`config.mk`:
```
export PLATFORM = ihp-sg13g2
export DESIGN_NAME = pulse_capture_ctrl
export DESIGN_NICKNAME = d
export VERILOG_FILES = /design/src/rtl/pulse_pkg.sv /design/src/rtl/pulse_level_trig.sv /design/src/rtl/pulse_capture_ctrl.sv
export SDC_FILE = /design/constraint.sdc
export NUM_CORES = 1
export LEC_CHECK = 0
export ABC_AREA = 0
export BUFFER_PORTS_ARGS = -buffer_cell sg13g2_buf_2
export CORE_UTILIZATION = 60
export DETAILED_ROUTE_END_ITERATION = 10
export PLACE_DENSITY = 0.89
export SLEW_MARGIN = 30
export SYNTH_ARGS = -nofsm -noshare
export SYNTH_HDL_FRONTEND = slang
export SYNTH_HIERARCHICAL = 1
export SYNTH_SLANG_ARGS = --single-unit
export TNS_END_PERCENT = 1
```
`constraint.sdc`:
```
create_clock -name clk -period 2.8 [get_ports clk]
set_clock_uncertainty 0.05 [all_clocks]
set_input_delay 0 -clock clk [delete_from_list [all_inputs] [get_ports clk]]
set_output_delay 0 -clock clk [all_outputs]
set_load 0.01 [all_outputs]
```
`src/rtl/pulse_pkg.sv`:
```
// Shared types, defaults and helpers for the pulse capture controller.
// Enable PULSE_CAPTURE_AUTO_TRIG_EN in the design for the ARMED timeout.
package pulse_pkg;

    localparam int WIDTH_DEF = 16;
    localparam int DEPTH_DEF = 1000;

    typedef enum logic [2:0] {
        IDLE,
        FILL,
        ARMED,
        POST,
        DRAIN,
        FLUSH
    } state_t;

    function automatic int cnt_w(input int depth);
        return (depth > 1) ? $clog2(depth) : 1;
    endfunction

endpackage

```
`src/rtl/pulse_level_trig.sv`:
```
// Signed rising level-crossing detector with a one-sample history.
module pulse_level_trig
    import pulse_pkg::*;
#(
    parameter int WIDTH = WIDTH_DEF
) (
    input  logic             clk,
    input  logic             rst,
    input  logic             clear,
    input  logic             beat,
    input  logic [WIDTH-1:0] sample,
    input  logic [WIDTH-1:0] level,
    output logic             trig
);

    logic [WIDTH-1:0] prev;
    logic             prev_ok;

    always_ff @(posedge clk or posedge rst) begin
        if (rst) begin
            prev    <= '0;
            prev_ok <= 1'b0;
        end else if (clear) begin
            prev_ok <= 1'b0;
        end else if (beat) begin
            prev    <= sample;
            prev_ok <= 1'b1;
        end
    end

    // No crossing can be seen until one ARMED sample has been recorded.
    assign trig = prev_ok
               && ($signed(prev) < $signed(level))
               && ($signed(sample) >= $signed(level));

endmodule

```
`src/rtl/pulse_capture_ctrl.sv`:
```
// Pre/post-trigger pulse capture sequencer around an external stream FIFO.
// Define PULSE_CAPTURE_AUTO_TRIG_EN to add the ARMED-state auto trigger.
module pulse_capture_ctrl
    import pulse_pkg::*;
#(
    parameter int WIDTH = WIDTH_DEF,
    parameter int DEPTH = DEPTH_DEF,
    parameter int CNT_W = cnt_w(DEPTH)
`ifdef PULSE_CAPTURE_AUTO_TRIG_EN
    ,
    parameter int AUTO_TRIG_SAMPLES = 100000
`endif
) (
    input  logic             clk,
    input  logic             reset,
    input  logic             arm,
    input  logic             abort,
    input  logic [WIDTH-1:0] trigger_level,
    input  logic [CNT_W-1:0] pre_count,
    input  logic [CNT_W-1:0] post_count,
    input  logic             s_tvalid,
    output logic             s_tready,
    input  logic [WIDTH-1:0] s_tdata,
    output logic             fifo_s_tvalid,
    input  logic             fifo_s_tready,
    output logic [WIDTH-1:0] fifo_s_tdata,
    input  logic             fifo_m_tvalid,
    output logic             fifo_m_tready,
    input  logic [WIDTH-1:0] fifo_m_tdata,
    output logic             m_tvalid,
    input  logic             m_tready,
    output logic [WIDTH-1:0] m_tdata,
    output logic             m_tlast,
    output logic             busy,
    output logic             done,
    output logic             overflow,
    output logic             cfg_error
`ifdef PULSE_CAPTURE_AUTO_TRIG_EN
    ,
    output logic             auto_triggered
`endif
);

    localparam logic [CNT_W:0]   CAP   = (CNT_W+1)'(DEPTH - 1);
    localparam logic [CNT_W:0]   ONE_T = (CNT_W+1)'(1);
    localparam logic [CNT_W-1:0] ONE   = CNT_W'(1);

    state_t           state;
    state_t           state_nx;
    logic [WIDTH-1:0] level_q;
    logic [CNT_W-1:0] pre_q;
    logic [CNT_W-1:0] post_q;
    logic [CNT_W-1:0] occ;
    logic [CNT_W-1:0] post_cnt;
    logic [CNT_W-1:0] out_cnt;
    logic [CNT_W:0]   req_sum;
    logic [CNT_W:0]   total;
    logic             cfg_bad;
    logic             arm_ok;
    logic             arm_bad;
    logic             trig_beat;
    logic             clr_trig;
    logic             lvl_trig;
    logic             force_trig;
    logic             trig_hit;
    logic             wr_acc;
    logic             m_beat;

    assign s_tready     = 1'b1;
    assign fifo_s_tdata = s_tdata;
    assign busy         = (state != IDLE);

    assign req_sum = {1'b0, pre_count} + {1'b0, post_count};
    assign total   = {1'b0, pre_q} + {1'b0, post_q};
    assign cfg_bad = (post_count == '0) || (req_sum > CAP);
    assign arm_ok  = (state == IDLE) && arm && !abort && !cfg_bad;
    assign arm_bad = (state == IDLE) && arm && !abort && cfg_bad;

    assign trig_beat = (state == ARMED) && s_tvalid;
    assign trig_hit  = lvl_trig || force_trig;
    assign wr_acc    = fifo_s_tvalid && fifo_s_tready;
    assign m_beat    = m_tvalid && m_tready;
    assign clr_trig  = (state_nx == ARMED) && (state != ARMED);

    pulse_level_trig #(
        .WIDTH (WIDTH)
    ) u_trig (
        .clk    (clk),
        .rst    (reset),
        .clear  (clr_trig),
        .beat   (trig_beat),
        .sample (s_tdata),
        .level  (level_q),
        .trig   (lvl_trig)
    );

`ifdef PULSE_CAPTURE_AUTO_TRIG_EN
    localparam int AT_W = $clog2(AUTO_TRIG_SAMPLES + 1);
    localparam logic [AT_W-1:0] AT_LAST = AT_W'(AUTO_TRIG_SAMPLES - 1);

    logic [AT_W-1:0] at_cnt;
    logic            arm_beat;

    assign arm_beat   = trig_beat && !abort;
    assign force_trig = (at_cnt >= AT_LAST);

    always_ff @(posedge clk or posedge reset) begin
        if (reset) begin
            at_cnt         <= '0;
            auto_triggered <= 1'b0;
        end else begin
            if (clr_trig) begin
                at_cnt <= '0;
            end else if (arm_beat && !force_trig) begin
                at_cnt <= at_cnt + AT_W'(1);
            end
            if (arm_ok) begin
                auto_triggered <= 1'b0;
            end else if (state == ARMED && wr_acc
                         && force_trig && !lvl_trig) begin
                auto_triggered <= 1'b1;
            end
        end
    end
`else
    assign force_trig = 1'b0;
`endif

    always_comb begin
        state_nx      = state;
        fifo_s_tvalid = 1'b0;
        fifo_m_tready = 1'b0;
        m_tvalid      = 1'b0;
        m_tdata       = '0;
        m_tlast       = 1'b0;
        unique case (state)
            IDLE: begin
                if (arm_ok) begin
                    state_nx = (pre_count == '0) ? ARMED : FILL;
                end
            end
            FILL: begin
                fifo_s_tvalid = s_tvalid && !abort;
                if (fifo_s_tvalid && fifo_s_tready && (occ + ONE == pre_q)) begin
                    state_nx = ARMED;
                end
            end
            ARMED: begin
                if (s_tvalid && !abort) begin
                    if (trig_hit) begin
                        fifo_s_tvalid = 1'b1;
                        if (fifo_s_tready) begin
                            state_nx = (post_q == ONE) ? DRAIN : POST;
                        end
                    end else if (pre_q != '0) begin
                        // Rolling window: the oldest entry leaves as the new one lands.
                        fifo_s_tvalid = 1'b1;
                        fifo_m_tready = fifo_s_tready;
                    end
                end
            end
            POST: begin
                fifo_s_tvalid = s_tvalid && !abort;
                if (fifo_s_tvalid && fifo_s_tready && (post_cnt + ONE == post_q)) begin
                    state_nx = DRAIN;
                end
            end
            DRAIN: begin
                m_tvalid      = fifo_m_tvalid;
                m_tdata       = fifo_m_tdata;
                fifo_m_tready = m_tready;
                m_tlast       = ({1'b0, out_cnt} == total - ONE_T);
                if (m_tvalid && m_tready && m_tlast) begin
                    state_nx = IDLE;
                end
            end
            FLUSH: begin
                fifo_m_tready = 1'b1;
                if (!fifo_m_tvalid) begin
                    state_nx = IDLE;
                end
            end
            default: state_nx = IDLE;
        endcase
        if (abort && state != IDLE) begin
            state_nx = FLUSH;
        end
    end

    always_ff @(posedge clk or posedge reset) begin
        if (reset) begin
            state     <= IDLE;
            level_q   <= '0;
            pre_q     <= '0;
            post_q    <= '0;
            occ       <= '0;
            post_cnt  <= '0;
            out_cnt   <= '0;
            done      <= 1'b0;
            overflow  <= 1'b0;
            cfg_error <= 1'b0;
        end else begin
            state     <= state_nx;
            cfg_error <= arm_bad;
            done      <= (state == DRAIN) && m_beat && m_tlast && !abort;
            if (arm_ok) begin
                level_q  <= trigger_level;
                pre_q    <= pre_count;
                post_q   <= post_count;
                occ      <= '0;
                post_cnt <= '0;
                out_cnt  <= '0;
                overflow <= 1'b0;
            end
            if (fifo_s_tvalid && !fifo_s_tready) begin
                overflow <= 1'b1;
            end
            if (state == FILL && wr_acc) begin
                occ <= occ + ONE;
            end
            if (state == ARMED && wr_acc && trig_hit) begin
                post_cnt <= ONE;
            end
            if (state == POST && wr_acc) begin
                post_cnt <= post_cnt + ONE;
            end
            if (state == DRAIN && m_beat) begin
                out_cnt <= out_cnt + ONE;
            end
        end
    end

endmodule
```
After elaboration in Yosys (flattened, before gate mapping) --
Index checks and enable logic that the tools add are counted.
Storage, ports and cells: register bits after elaboration 89, input bits 76, output and inout bits 41, logic and storage cells 106
Operators by class: add/subtract/negate cells 6, magnitude comparators 3, equal/unequal tests 11, mux-type cells 32, bitwise logic cells 1, reduce and logical (&&, ||, !) cells 41
Operators with widths (count):
- $mux 10 | 5
- $add 10x1->10 const B | 3
- $mux 3 | 10
- $logic_and 1x1->1 | 25
- $add 10x10->11 | 2
- $eq 10x10->1 | 2
- $logic_not 10->1 | 2
- $pmux 3 s6 | 1
- $ge 16x16->1 | 1
- $lt 16x16->1 | 1
- $mux 16 | 1
- $mux 1 | 12
- $eq 10x11->1 | 1
- $gt 11x10->1 const B | 1
- $sub 11x1->11 const B | 1
- $eq 10x1->1 const B | 1
- $reduce_bool 10->1 | 1
- $eq 3x2->1 const B | 3
- $reduce_bool 2->1 | 4
- $eq 3x3->1 const B | 2
- $reduce_bool 3->1 | 2
- $eq 3x1->1 const B | 1
- $logic_not 1->1 | 3
- $logic_not 3->1 | 1
- 8 further kinds | 8

Longest topological paths before layout --
Gate-level depths: netlist of the first run.
depth after elaboration 12, gate-level depth with buffers 15, depth with buffers taken out 12

By module --
The synthesis of the first run kept the hierarchy.
By module, submodules not included:
- pulse_capture_ctrl | instances 1, cells an instance 819, area an instance 11090.7 um2, sequential area each 3527.2 um2
- pulse_level_trig | instances 1, cells an instance 153, area an instance 2195.3 um2, sequential area each 832.8 um2

Least setup slack after synthesis of the first run --
OpenSTA, ideal clock, no wires.
path kind register to register, from reg occ[1], to reg u_trig.prev[13], library setup time 0.123 ns, arrival 1.904 ns, required time 2.627 ns, setup slack 0.723 ns, stages on the path, launching flop included 15, path buffers 4, clock period less this slack 2.077 ns, cells stage by stage dfrbpq_1 > buf_1 > and4_1 > buf_1 > and3_2 > buf_1 > nand3_1 > xnor2_1 > a221oi_1 > nand3b_1 > or2_1 > nand2_1 > nor2b_1 > buf_1 > mux2_2
On the way: longest elaborated chain between the ends 10
Ends and longest elaborated chain:
- start, declared | line pulse_capture_ctrl.sv:53 | logic [CNT_W-1:0] occ;
- start signal, assigned | line pulse_capture_ctrl.sv:219 | occ <= occ + ONE;
- $add 10x1->10 | line pulse_capture_ctrl.sv:144 | if (fifo_s_tvalid && fifo_s_tready && (occ + ONE == pre_q)) begin
- $eq 10x10->1 | line pulse_capture_ctrl.sv:144
- $logic_and 1x1->1 | line pulse_capture_ctrl.sv:144
- $mux 3 | line pulse_capture_ctrl.sv:144
- $pmux 3 s6 | line pulse_capture_ctrl.sv:136 | unique case (state)
- $mux 3 | line pulse_capture_ctrl.sv:185 | if (abort && state != IDLE) begin
- $eq 3x2->1 | line pulse_capture_ctrl.sv:83 | assign clr_trig = (state_nx == ARMED) && (state != ARMED);
- $logic_and 1x1->1 | line pulse_capture_ctrl.sv:83
- via clr_trig | line pulse_capture_ctrl.sv:62 | logic clr_trig;
- $not 1->1 (no source line)
- $reduce_and 2->1 (no source line)
- end signal, assigned | line pulse_level_trig.sv:26 | prev <= sample;
- end, declared | line pulse_level_trig.sv:16 | logic [WIDTH-1:0] prev;
The timed path passes the listed nets, and every way through them passes these cells. A chain may end at the register's enable or synchronous reset.

Worst setup path after layout of the first run --
from reg occ[2], to reg u_trig.prev[5]
Same word-level chain as after synthesis.

==> results.toml, run 1 <==
[hold_path]
holdCritPathClass = "in -> reg"

[floorplanning]
well_tap_count = 0
placeableCoreArea_mm2 = 0.0213
die_x_um = 184
start_util = 0.624
fp-row-count = 38
dieHeight_um = 184
pin_count = 117
dieArea_mm2 = 0.0338

[synth]
synth_cell_types = 39
synth_area_per_cell_um2 = 13.7
synthesis.nets = 1048
synth.yosys.warnings = 4
netlist.top_cell.by_area = "dfrbpq_1"
synth_xor_xnor_area_share = 0.0634
synth_comb_area_leader = "simple AND/OR/NAND/NOR gates"
post_synth_instance_area_mm2 = 0.0133
synth_top_cells_by_area = "dfrbpq_1 (33%), mux2_1 (8.3%), o21ai_1 (7.2%), nand2_1 (5.2%), xnor2_1 (4.4%)"
ys_ff_latch = 89
synth.yosys.seq_area_share = 0.328
yosys.area_share.simple = 0.282
syn_inst = 972
synth_compound_gate_area_share = 0.155
synth_top_area_share = 0.328
synth.mux.area_fraction = 0.0848

[sta]
final_report_hold_violation_count = 0
timing.final.max_slew_violations = 0
timing.max_slew.rel_slack = 0.811
final_period_minus_worst_setup_slack_ns = 2.63
max_freq_mhz = 380
final.period_utilization = 0.939
setup_tns_ns = 0
fanout_violations = 1
setup_repair_after_global_routing_missed_its_margin = "false"
timing.final.setup_violations = 0
worst_max_slew_pin_slew_ns = 0.473

[run_status]
failed_checks = "max-fanout violations"
status = "finished, violations left"

[power]
max-vdd-ir-drop_v = 0.00743
cellPowerDensity_mw_per_mm2 = 386
portion_of_total_power_attributed_to_the_clock_network = 0.215
p_switching_w = 0.00205
p_sw_frac = 0.339
internal_power_w = 0.00400
power_frac_seq = 0.384
comb_power_share = 0.401
leakage_nw = 490

[detailed_routing]
routed_via_density = 7.24
num_vias = 8222
initialDrtViolationCount = 993
avg_wl_per_cell_um = 30.8
postRouteAntennaNets = 0
drt_wl_total_um = 34900
drt_drc_violations_left = 0
drtPass1Iterations = 5

[job]
cap_viol_max_count = 0

[global_route]
grt_pass1_wl_um = 54300
pin_count_of_the_biggest_net_entering_global_routing = 17
grt_usage = 0.139
antenna_found_initial = 0
overflow = 0
number_of_global_route_vias_before_repair = 7705

[cts]
cts-root-buf = "buf_8"
clk_latency_ns = 0.30
clk_pin_slew_ns = 0.03
cts_inserted_buffers = 17
tritoncts = "built"
h-tree-depth = 4
cts_sinks = 89
cts-root-to-sink-buffers = 2

[layout]
drive_gt1_frac = 0.131
n_antenna_cell = 0
syn2layout_area_growth_pct = 17.9
finalNetCount = 1206
fin_util = 0.735

[critical_path]
worstPathMaxFanout = 8
critical_path_required_ns = 2.92
worstSetupEndpointType = "flop"
critPathArrivalTime_ns = 2.75
critPathLaunchType = "flop"
crit_type = "reg -> reg"

[place]
place.detailed.hpwl_um = 21800
globalplace.congestion = 0.540
numPortBuffers = 115
## cells in the mapped netlist (all sizes together)
master / n
or4: 4
o21ai: 105
dfrbpq: 89
nand4: 10
nor2: 59
nor3: 28
a22oi: 24
nand2: 96
tiehi: 1
nor4: 17
and3: 11
or3: 9
a21o: 13
xor2: 18
a21oi: 47
a221oi: 18
buf: 98
or2: 12
nand3: 30
and4: 9
nor2b: 42
inv: 45
nand2b: 29
xnor2: 40
mux2: 62
and2: 46
nand3b: 10
## cell usage in the layout, fill, tap and decap left out, drive strengths merged
cell and instances:
a21o 13, a21oi 47, a221oi 18, a22oi 24
and2 46, and3 11, and4 9, buf 195
dfrbpq 89, dlygate4sd3 59, inv 52, mux2 62
nand2 96, nand2b 29, nand3 30, nand3b 10
nand4 10, nor2 59, nor2b 42, nor3 28
nor4 17, o21ai 105, or2 12, or3 9
or4 4, tiehi 1, xnor2 40, xor2 18
## power groups by stage
| stage | logic, W | registers (W) | clock network [W] |
|---|---|---|---|
| floorplan | 0.00183 | 0.00217 | 0 |
| global placement | 0.00211 | 0.00230 | 0 |
| detailed placement | 0.00218 | 0.00231 | 0 |
| CTS | 0.00227 | 0.00230 | 0.00129 |
| global route | 0.00263 | 0.00235 | 0.00136 |
| finish | 0.00243 | 0.00232 | 0.00130 |
## layout make-up
class                      instances  area [µm²]
tie                                1        7.26
timing repair buffer             237        2480
multi-input combinational        739        7790
inverter                          45         245
sequential                        89        4360
clock inverter                     7        38.1
clock buffer                      17         749
fill                             838        5640
## through the flow
step / instance area, µm² / hold slack, ns / std cells / worst slack (ns) / total power (W)
CTS: 15600 / 0.0343 / 1133 / 0.254 / 0.00585
global route: 15700 / 0.0437 / 1135 / 0.0681 / 0.00634
finish: 15700 / 0.0537 / 1135 / 0.170 / 0.00604
floorplan: 13300 / 0.0169 / 972 / 0.723 / 0.00400
detailed placement: 13900 / 0.102 / 1050 / 0.454 / 0.00449
global placement: 13900 / 0.104 / 1050 / 0.611 / 0.00441
## kinds of logic (layout without fill, tap and decap cells)
group                     after synthesis  in the layout
muxes                                  62             62
other                                   1              1
buffers and inverters                 143            306
AOI/OAI and AO/OA                     207            207
and+or+nand+nor                       412            412
xor gates and xnor gates               58             58
DFF                                    89             89
## sequential cells by signal, summed over array words and instances (netlist names)
signal          cells
pre_q              10
overflow            1
post_q             10
cfg_error           1
level_q            16
u_trig/prev_ok      1
done                1
out_cnt            10
state               3
occ                10
u_trig/prev        16
post_cnt           10
## final timing paths
kind | from | endpoint | slack (ns) | cells past startpoint
max | occ[2] | u_trig/prev[5] | 0.17 | 11
max in group asynchronous | reset | out_cnt[5] | 1.53 | 6
min | post_count[5] | post_q[5] | 0.05 | 3
min in group asynchronous | reset | u_trig/prev[3] | 0.34 | 3
min reg2reg | u_trig/prev[0] | u_trig/prev[0] | 0.27 | 1
max reg2reg | occ[2] | u_trig/prev[5] | 0.17 | 11
## worst max-delay path, cell delays in order, from the launching register on
cell and delay [ns]:
dfrbpq_1 0.25, and4_1 0.25, and3_2 0.20, nand3_1 0.22
xnor2_1 0.16, a221oi_1 0.18, nand3b_1 0.13, or2_1 0.10
nand2_1 0.12, nor2b_1 0.35, buf_1 0.28, mux2_1 0.23
## what timing repair did
| action | CTS | global route |
|---|---|---|
| setup buffers | 0 | 2 |
| setup endpoints to repair | 0 | 1 |
| hold buffers | 59 | 0 |
| gates resized for setup | 0 | 0 |
| endpoints found under the hold margin | 62 | 0 |
## metal layers
layer | global-route usage | part of all wire | up-vias | routed length [µm]
Metal5 | 0 | 0.0024 | - | 83
Metal4 | 0.0263 | 0.14 | 23 | 4780
Metal2 | 0.356 | 0.45 | 3786 | 15900
Metal1 | - | - | 3709 | -
Metal3 | 0.194 | 0.41 | 704 | 14200
Note: power is estimated with default switching activity, not from simulation.
==> inputs of run 2 (changes only) <==
--- a/config.mk
+++ b/config.mk
@@ -5,11 +5,11 @@
 export SDC_FILE = /design/constraint.sdc
 export NUM_CORES = 1
 export LEC_CHECK = 0
-export ABC_AREA = 0
+export ABC_AREA = 1
 export BUFFER_PORTS_ARGS = -buffer_cell sg13g2_buf_2
-export CORE_UTILIZATION = 60
+export CORE_UTILIZATION = 58
 export DETAILED_ROUTE_END_ITERATION = 10
-export PLACE_DENSITY = 0.89
+export PLACE_DENSITY = 0.88
 export SLEW_MARGIN = 30
 export SYNTH_ARGS = -nofsm -noshare
 export SYNTH_HDL_FRONTEND = slang
==> results.toml, run 2 <==
[critical_path]
worst_path_dominant_cell_family = "simple AND/OR/NAND/NOR gates"
critPathLaunchType = "flop"
worst_path_max_stage_delay_ns = 0.38
critical_path_required_ns = 2.93
worstSetupEndpointType = "flop"
critical-path-slowest-cell = "dlygate4sd3_1"
cp.buffers_inverters = 2
critPathArrivalTime_ns = 2.46
timing.critical_path.cells = "nand3_1 -> nor2b_1 -> nand3_1 -> nand2b_1 -> xor2_1 -> inv_1 -> a21oi_1 -> nand4_1 -> a21oi_1 -> nand4_1 -> nand2_2 -> nand2b_1 -> nand2_1 -> o21ai_1 -> dlygate4sd3_1"
crit_type = "reg -> reg"
worstPathMaxFanout = 7

[power]
leakage_nw = 414
internal_power_w = 0.00379
power_frac_seq = 0.433
p_sw_frac = 0.308
comb_power_share = 0.337
max-vdd-ir-drop_v = 0.00668
portion_of_total_power_attributed_to_the_clock_network = 0.230
cellPowerDensity_mw_per_mm2 = 393
p_switching_w = 0.00169

[global_route]
grt.metal2_usage = 0.305
grt_util_metal3 = 0.149
grt_usage = 0.110
grt_pass1_wl_um = 38900
busiest_layer = "Metal2"
overflow = 0
pin_count_of_the_biggest_net_entering_global_routing = 17
number_of_global_route_vias_before_repair = 6041
groute.layer.metal4.usage = 0.00463
antenna_found_initial = 0

[cts]
clk_latency_ns = 0.30
cts_post_setup_buffers_inserted = 0
cts-root-to-sink-buffers = 2
cts_inserted_buffers = 17
tritoncts = "built"
cts_sinks = 89
clk_pin_slew_ns = 0.03
cts-root-buf = "buf_8"
h-tree-depth = 4

[layout]
top_regs = "level_q (16), u_trig/prev (16)"
n_antenna_cell = 0
mostFrequentLayoutCells = "nand2_1 (212), inv_1 (122), buf_2 (115), dfrbpq_1 (89)"
finalNetCount = 1170
mostFrequentLayoutCell = "nand2_1"
drive_gt1_frac = 0.157
syn2layout_area_growth_pct = 24.5
layout.filler_cells = 840
fin_area_mm2 = 0.0140

[synth]
post_synth_instance_area_mm2 = 0.0112
synth_top_area_share = 0.389
synth_area_per_cell_um2 = 12.5
synth.yosys.warnings = 4
synth_top_cells_by_area = "dfrbpq_1 (39%), nand2_1 (14%), inv_1 (5.6%), nand3_1 (5.3%), o21ai_1 (5.0%)"
ys_ff_latch = 89
syn_inst = 897
synth_cell_types = 34
synth_most_common_cell = "nand2_1"
synthesis.nets = 973
netlist.top_cell.by_area = "dfrbpq_1"
synth.yosys.seq_area_share = 0.389
synthTopCellsByCount = "nand2_1 (212), inv_1 (115), dfrbpq_1 (89)"
yosys_most_used_dff = "dfrbpq_1"

[place]
globalplace.congestion = 0.538
numPortBuffers = 115
dpl_cell_area_mm2 = 0.0122
place.detailed.hpwl_um = 17800

[floorplanning]
dieArea_mm2 = 0.0303
start_util = 0.594
fp-row-count = 36
die_x_um = 174
placeableCoreArea_mm2 = 0.0189
pin_count = 117
well_tap_count = 0
dieHeight_um = 174

[sta]
setup_tns_ns = 0
holdWs_ns = 0.148
final_period_minus_worst_setup_slack_ns = 2.32
final_report_hold_violation_count = 0
timing.final.max_slew_violations = 0
fanout_violations = 1
final.period_utilization = 0.830
timing.max_slew.rel_slack = 0.855
timing.final.setup_violations = 0
setup_repair_after_global_routing_missed_its_margin = "false"
worst_max_slew_pin_slew_ns = 0.363
max_freq_mhz = 430

[detailed_routing]
drt_wl_total_um = 24600
dr_wl_metal3_um = 9600
wl_metal4_um = 1420
postRouteAntennaNets = 0
avg_wl_per_cell_um = 22.4
routedLengthmetal2_um = 13600
drt_drc_violations_left = 0
drtPass1Iterations = 5
routed_via_density = 5.77
initialDrtViolationCount = 366
num_vias = 6339

[hold_path]
holdCritPathClass = "in -> out"

[job]
cap_viol_max_count = 0

[run_status]
failed_checks = "max-fanout violations"
status = "finished, violations left"
## run 2: area by class of cell
cell class                      instances  area [µm²]  area share
Multi-Input combinational cell        634        5700       0.409
Sequential cell                        89        4360       0.312
Timing Repair Buffer                  220        2350       0.168
Clock buffer                           17         749      0.0537
Inverter                              131         749      0.0537
Clock inverter                          7        38.1     0.00273
Tie cell                                1        7.26    0.000520
## run 2: through the flow
stage | total power (W) | setup WS, ns | util | cells
after global routing | 0.00578 | 0.210 | 0.739 | 1099
final | 0.00548 | 0.476 | 0.739 | 1099
after floorplan | 0.00369 | 0.855 | - | 897
after global placement | 0.00404 | 0.651 | 0.646 | 1015
after detailed placement | 0.00412 | 0.536 | 0.646 | 1015
after CTS | 0.00547 | 0.511 | 0.739 | 1099
## run 2: logic make-up (layout without fill, tap and decap cells)
group / after synthesis / after routing / synth area share
flip-flops: 89 / 89 / 0.389
other: 1 / 1 / 0.000647
buffers and inverters: 173 / 375 / 0.102
AND/OR/NAND/NOR: 464 / 464 / 0.340
XOR/XNOR: 53 / 53 / 0.0686
AO/OA/AOI/OAI: 117 / 117 / 0.0997
## run 2: worst paths after layout
| check | from | cells past startpoint | slack [ns] | endpoint |
|---|---|---|---|---|
| worst max-delay path | occ[0] | 15 | 0.48 | u_trig/prev[5] |
| worst min-delay path | fifo_m_tdata[2] | 3 | 0.15 | m_tdata[2] |
| worst max register to register | occ[0] | 15 | 0.48 | u_trig/prev[5] |
| worst min register to register | post_cnt[3] | 2 | 0.25 | post_cnt[3] |
| max in group asynchronous | reset | 6 | 1.59 | out_cnt[0] |
| min in group asynchronous | reset | 3 | 0.26 | u_trig/prev[7] |
## run 2: metal layers
metal / share of wire / vias up
Metal1: - / 3280
Metal2: 0.55 / 2799
Metal3: 0.39 / 256
Metal4: 0.058 / 4
Metal5: 0.0011 / -
## run 2: timing repair
| action | in CTS | in global routing |
|---|---|---|
| hold buffers | 60 | 0 |
| resized for setup | 0 | 0 |
| hold endpoints to repair | 63 | 0 |
## run 2: power groups by stage
stage,clock [W],sequential [W],combinational (W)
floorplan,0,0.00228,0.00141
global placement,0,0.00237,0.00167
detailed placement,0,0.00238,0.00174
CTS,0.00127,0.00237,0.00182
global route,0.00131,0.00240,0.00206
finish,0.00126,0.00237,0.00185
## run 2: tightest hold or removal path, delay by kind of cell
kind	cells	cell delay (ns)
buf+inv	2	0.13
simple gates	1	0.06
==> inputs of run 3 (changes only) <==
--- a/config.mk
+++ b/config.mk
@@ -7,9 +7,9 @@
 export LEC_CHECK = 0
 export ABC_AREA = 1
 export BUFFER_PORTS_ARGS = -buffer_cell sg13g2_buf_2
-export CORE_UTILIZATION = 58
+export CORE_UTILIZATION = 52
 export DETAILED_ROUTE_END_ITERATION = 10
-export PLACE_DENSITY = 0.88
+export PLACE_DENSITY = 0.83
 export SLEW_MARGIN = 30
 export SYNTH_ARGS = -nofsm -noshare
 export SYNTH_HDL_FRONTEND = slang
==> constraint.sdc (replaced) <==
create_clock -name clk -period 1.92 [get_ports clk]
set_clock_uncertainty 0.05 [all_clocks]
set_input_delay 0 -clock clk [delete_from_list [all_inputs] [get_ports clk]]
set_output_delay 0 -clock clk [all_outputs]
set_load 0.01 [all_outputs]
==> results.toml, run 3 (synthesis results as in run 2) <==
[layout]
syn2layout_area_growth_pct = 29.7
n_antenna_cell = 0
mostFrequentLayoutCells = "nand2_1 (192), buf_2 (125), inv_1 (122), dfrbpq_1 (83)"
finalNetCount = 1209
layout.filler_cells = 974
mostFrequentLayoutCell = "nand2_1"
drive_gt1_frac = 0.200
top_regs = "level_q (16), u_trig/prev (16)"
instances_no_fill = 1138
fin_util = 0.691
fin_area_mm2 = 0.0145

[run_status]
failed_checks = "max-fanout violations, negative setup slack"
status = "finished, violations left"

[cts]
clk_pin_slew_ns = 0.03
cts-root-buf = "buf_8"
cts-root-to-sink-buffers = 2
tritoncts = "built"
cts_sinks = 89
h-tree-depth = 4
clk_latency_ns = 0.29
cts_inserted_buffers = 17

[critical_path]
crit_end = "done"
rrSetupSlack_ns = -0.12
critPathLaunchType = "flop"
crit_type = "reg -> reg"
cp.buffers_inverters = 5
critical_path.most_common_cell = "buf_1"
timing.critical_path.cells = "xnor2_1 -> nor2_1 -> o21ai_1 -> nand2_2 -> nand2_2 -> nand3_1 -> buf_1 -> nand3_1 -> nand2_1 -> nor2_2 -> nand2_2 -> nor2_2 -> nand3_1 -> buf_1 -> buf_1 -> buf_2 -> buf_1 -> nor4_2"
worstSetupEndpointType = "flop"
crit-reg2reg-launch = "pre_q[2]"
timing.rr.end = "done"
worst_path_dominant_cell_family = "simple AND/OR/NAND/NOR gates"
cp_num_cells = 18
number_of_cells_on_the_worst_reg_to_reg_path = 18
critPathLaunch = "pre_q[2]"
worstPathMaxFanout = 5
worst_path_max_stage_delay_ns = 0.20
critical_path_required_ns = 2.02
critical-path-slowest-cell = "dfrbpq_2"
critPathArrivalTime_ns = 2.14

[floorplanning]
pin_count = 117
start_util = 0.533
fp-row-count = 38
well_tap_count = 0
dieArea_mm2 = 0.0331
dieHeight_um = 182
die_x_um = 182
placeableCoreArea_mm2 = 0.0210

[sta]
timing.final.max_slew_violations = 0
holdWs_ns = 0.0165
final_report_hold_violation_count = 0
timing.max_slew.rel_slack = 0.872
timing.final.setup_violations = 6
final_period_minus_worst_setup_slack_ns = 2.04
final.period_utilization = 1.06
fanout_violations = 1
setup_repair_after_global_routing_missed_its_margin = "true"
worst_slack_ns = -0.118
max_freq_mhz = 491
worst_max_slew_pin_slew_ns = 0.320

[job]
cap_viol_max_count = 0

[detailed_routing]
initialDrtViolationCount = 461
drt_drc_violations_left = 0
routed_via_density = 5.75
drt_wl_total_um = 25700
dr_wl_metal3_um = 10200
drtPass1Iterations = 5
avg_wl_per_cell_um = 22.6
num_vias = 6544
routedLengthmetal2_um = 13800
postRouteAntennaNets = 0
wl_metal4_um = 1580

[hold_path]
hold_start = "s_tvalid"
holdCritPathClass = "in -> reg"

[global_route]
antenna_found_initial = 0
pin_count_of_the_biggest_net_entering_global_routing = 17
overflow = 0
grt_pass1_wl_um = 39300
number_of_global_route_vias_before_repair = 6206
grt_usage = 0.101

[place]
dpl_cell_area_mm2 = 0.0123
dp_cells = 1032
place.detailed.hpwl_um = 18300
globalplace.congestion = 0.541
numPortBuffers = 115

[power]
leakage_nw = 520
cellPowerDensity_mw_per_mm2 = 565
max-vdd-ir-drop_v = 0.0124
==> run 3: cell count changes in the layout (fill, tap and decap cells not counted), sizes merged <==
cell,previous run,this run
buf,177,217
dlygate4sd3,60,59
==> run 3: layout make-up <==
type                            instances  area [µm²]  area share
Clock buffer                           17         749      0.0515
Sequential cell                        89        4370       0.301
Multi-Input combinational cell        634        5820       0.401
Timing Repair Buffer                  259        2800       0.193
Clock inverter                          7        38.1     0.00262
Inverter                              131         749      0.0515
Tie cell                                1        7.26    0.000499
==> run 3: worst min path at each step <==
stage / to / cells past startpoint
2_1_floorplan: done / 1
3_3_place_gp: fifo_s_tdata[11] / 2
3_5_place_dp: fifo_s_tdata[11] / 2
4_1_cts: overflow / 5
5_1_grt: overflow / 5
6_report: overflow / 5
==> run 3: power by group <==
| part | switching, W | internal, W |
|---|---|---|
| combinational | 0.00166 | 0.00128 |
| clock | 0.000594 | 0.00126 |
| sequential | 0.000312 | 0.00310 |
==> run 3: what timing repair did <==
item	CTS	global route
setup buffers	9	14
setup endpoints to repair	17	88
hold endpoints to repair	61	0
pin swaps	7	20
gates resized for setup	25	34
hold buffers	59	0
==> run 3: tightest hold or removal path, stage by stage <==
cell and delay [ns]:
buf_2 0.07, nand2_1 0.06, a21oi_2 0.04, nor2b_1 0.07, a21o_1 0.07
==> run 3: metal layers <==
layer	global-route usage	vias to the layer above	share of wire
Metal1	-	3359	-
Metal2	0.269	2914	0.54
Metal3	0.146	269	0.40
Metal4	0.00448	2	0.062
Metal5	0	-	0.00047
==> run 3: metrics by stage <==
| step | total power, W | worst slack (ns) | setup TNS (ns) |
|---|---|---|---|
| floorplan | 0.00537 | -0.0113 | -0.105 |
| global route | 0.00868 | -0.256 | -3.20 |
| finish | 0.00821 | -0.118 | -0.253 |
| detailed placement | 0.00603 | -0.127 | -1.17 |
| CTS | 0.00804 | -0.0517 | -0.0843 |
| global placement | 0.00595 | 0.0254 | 0 |
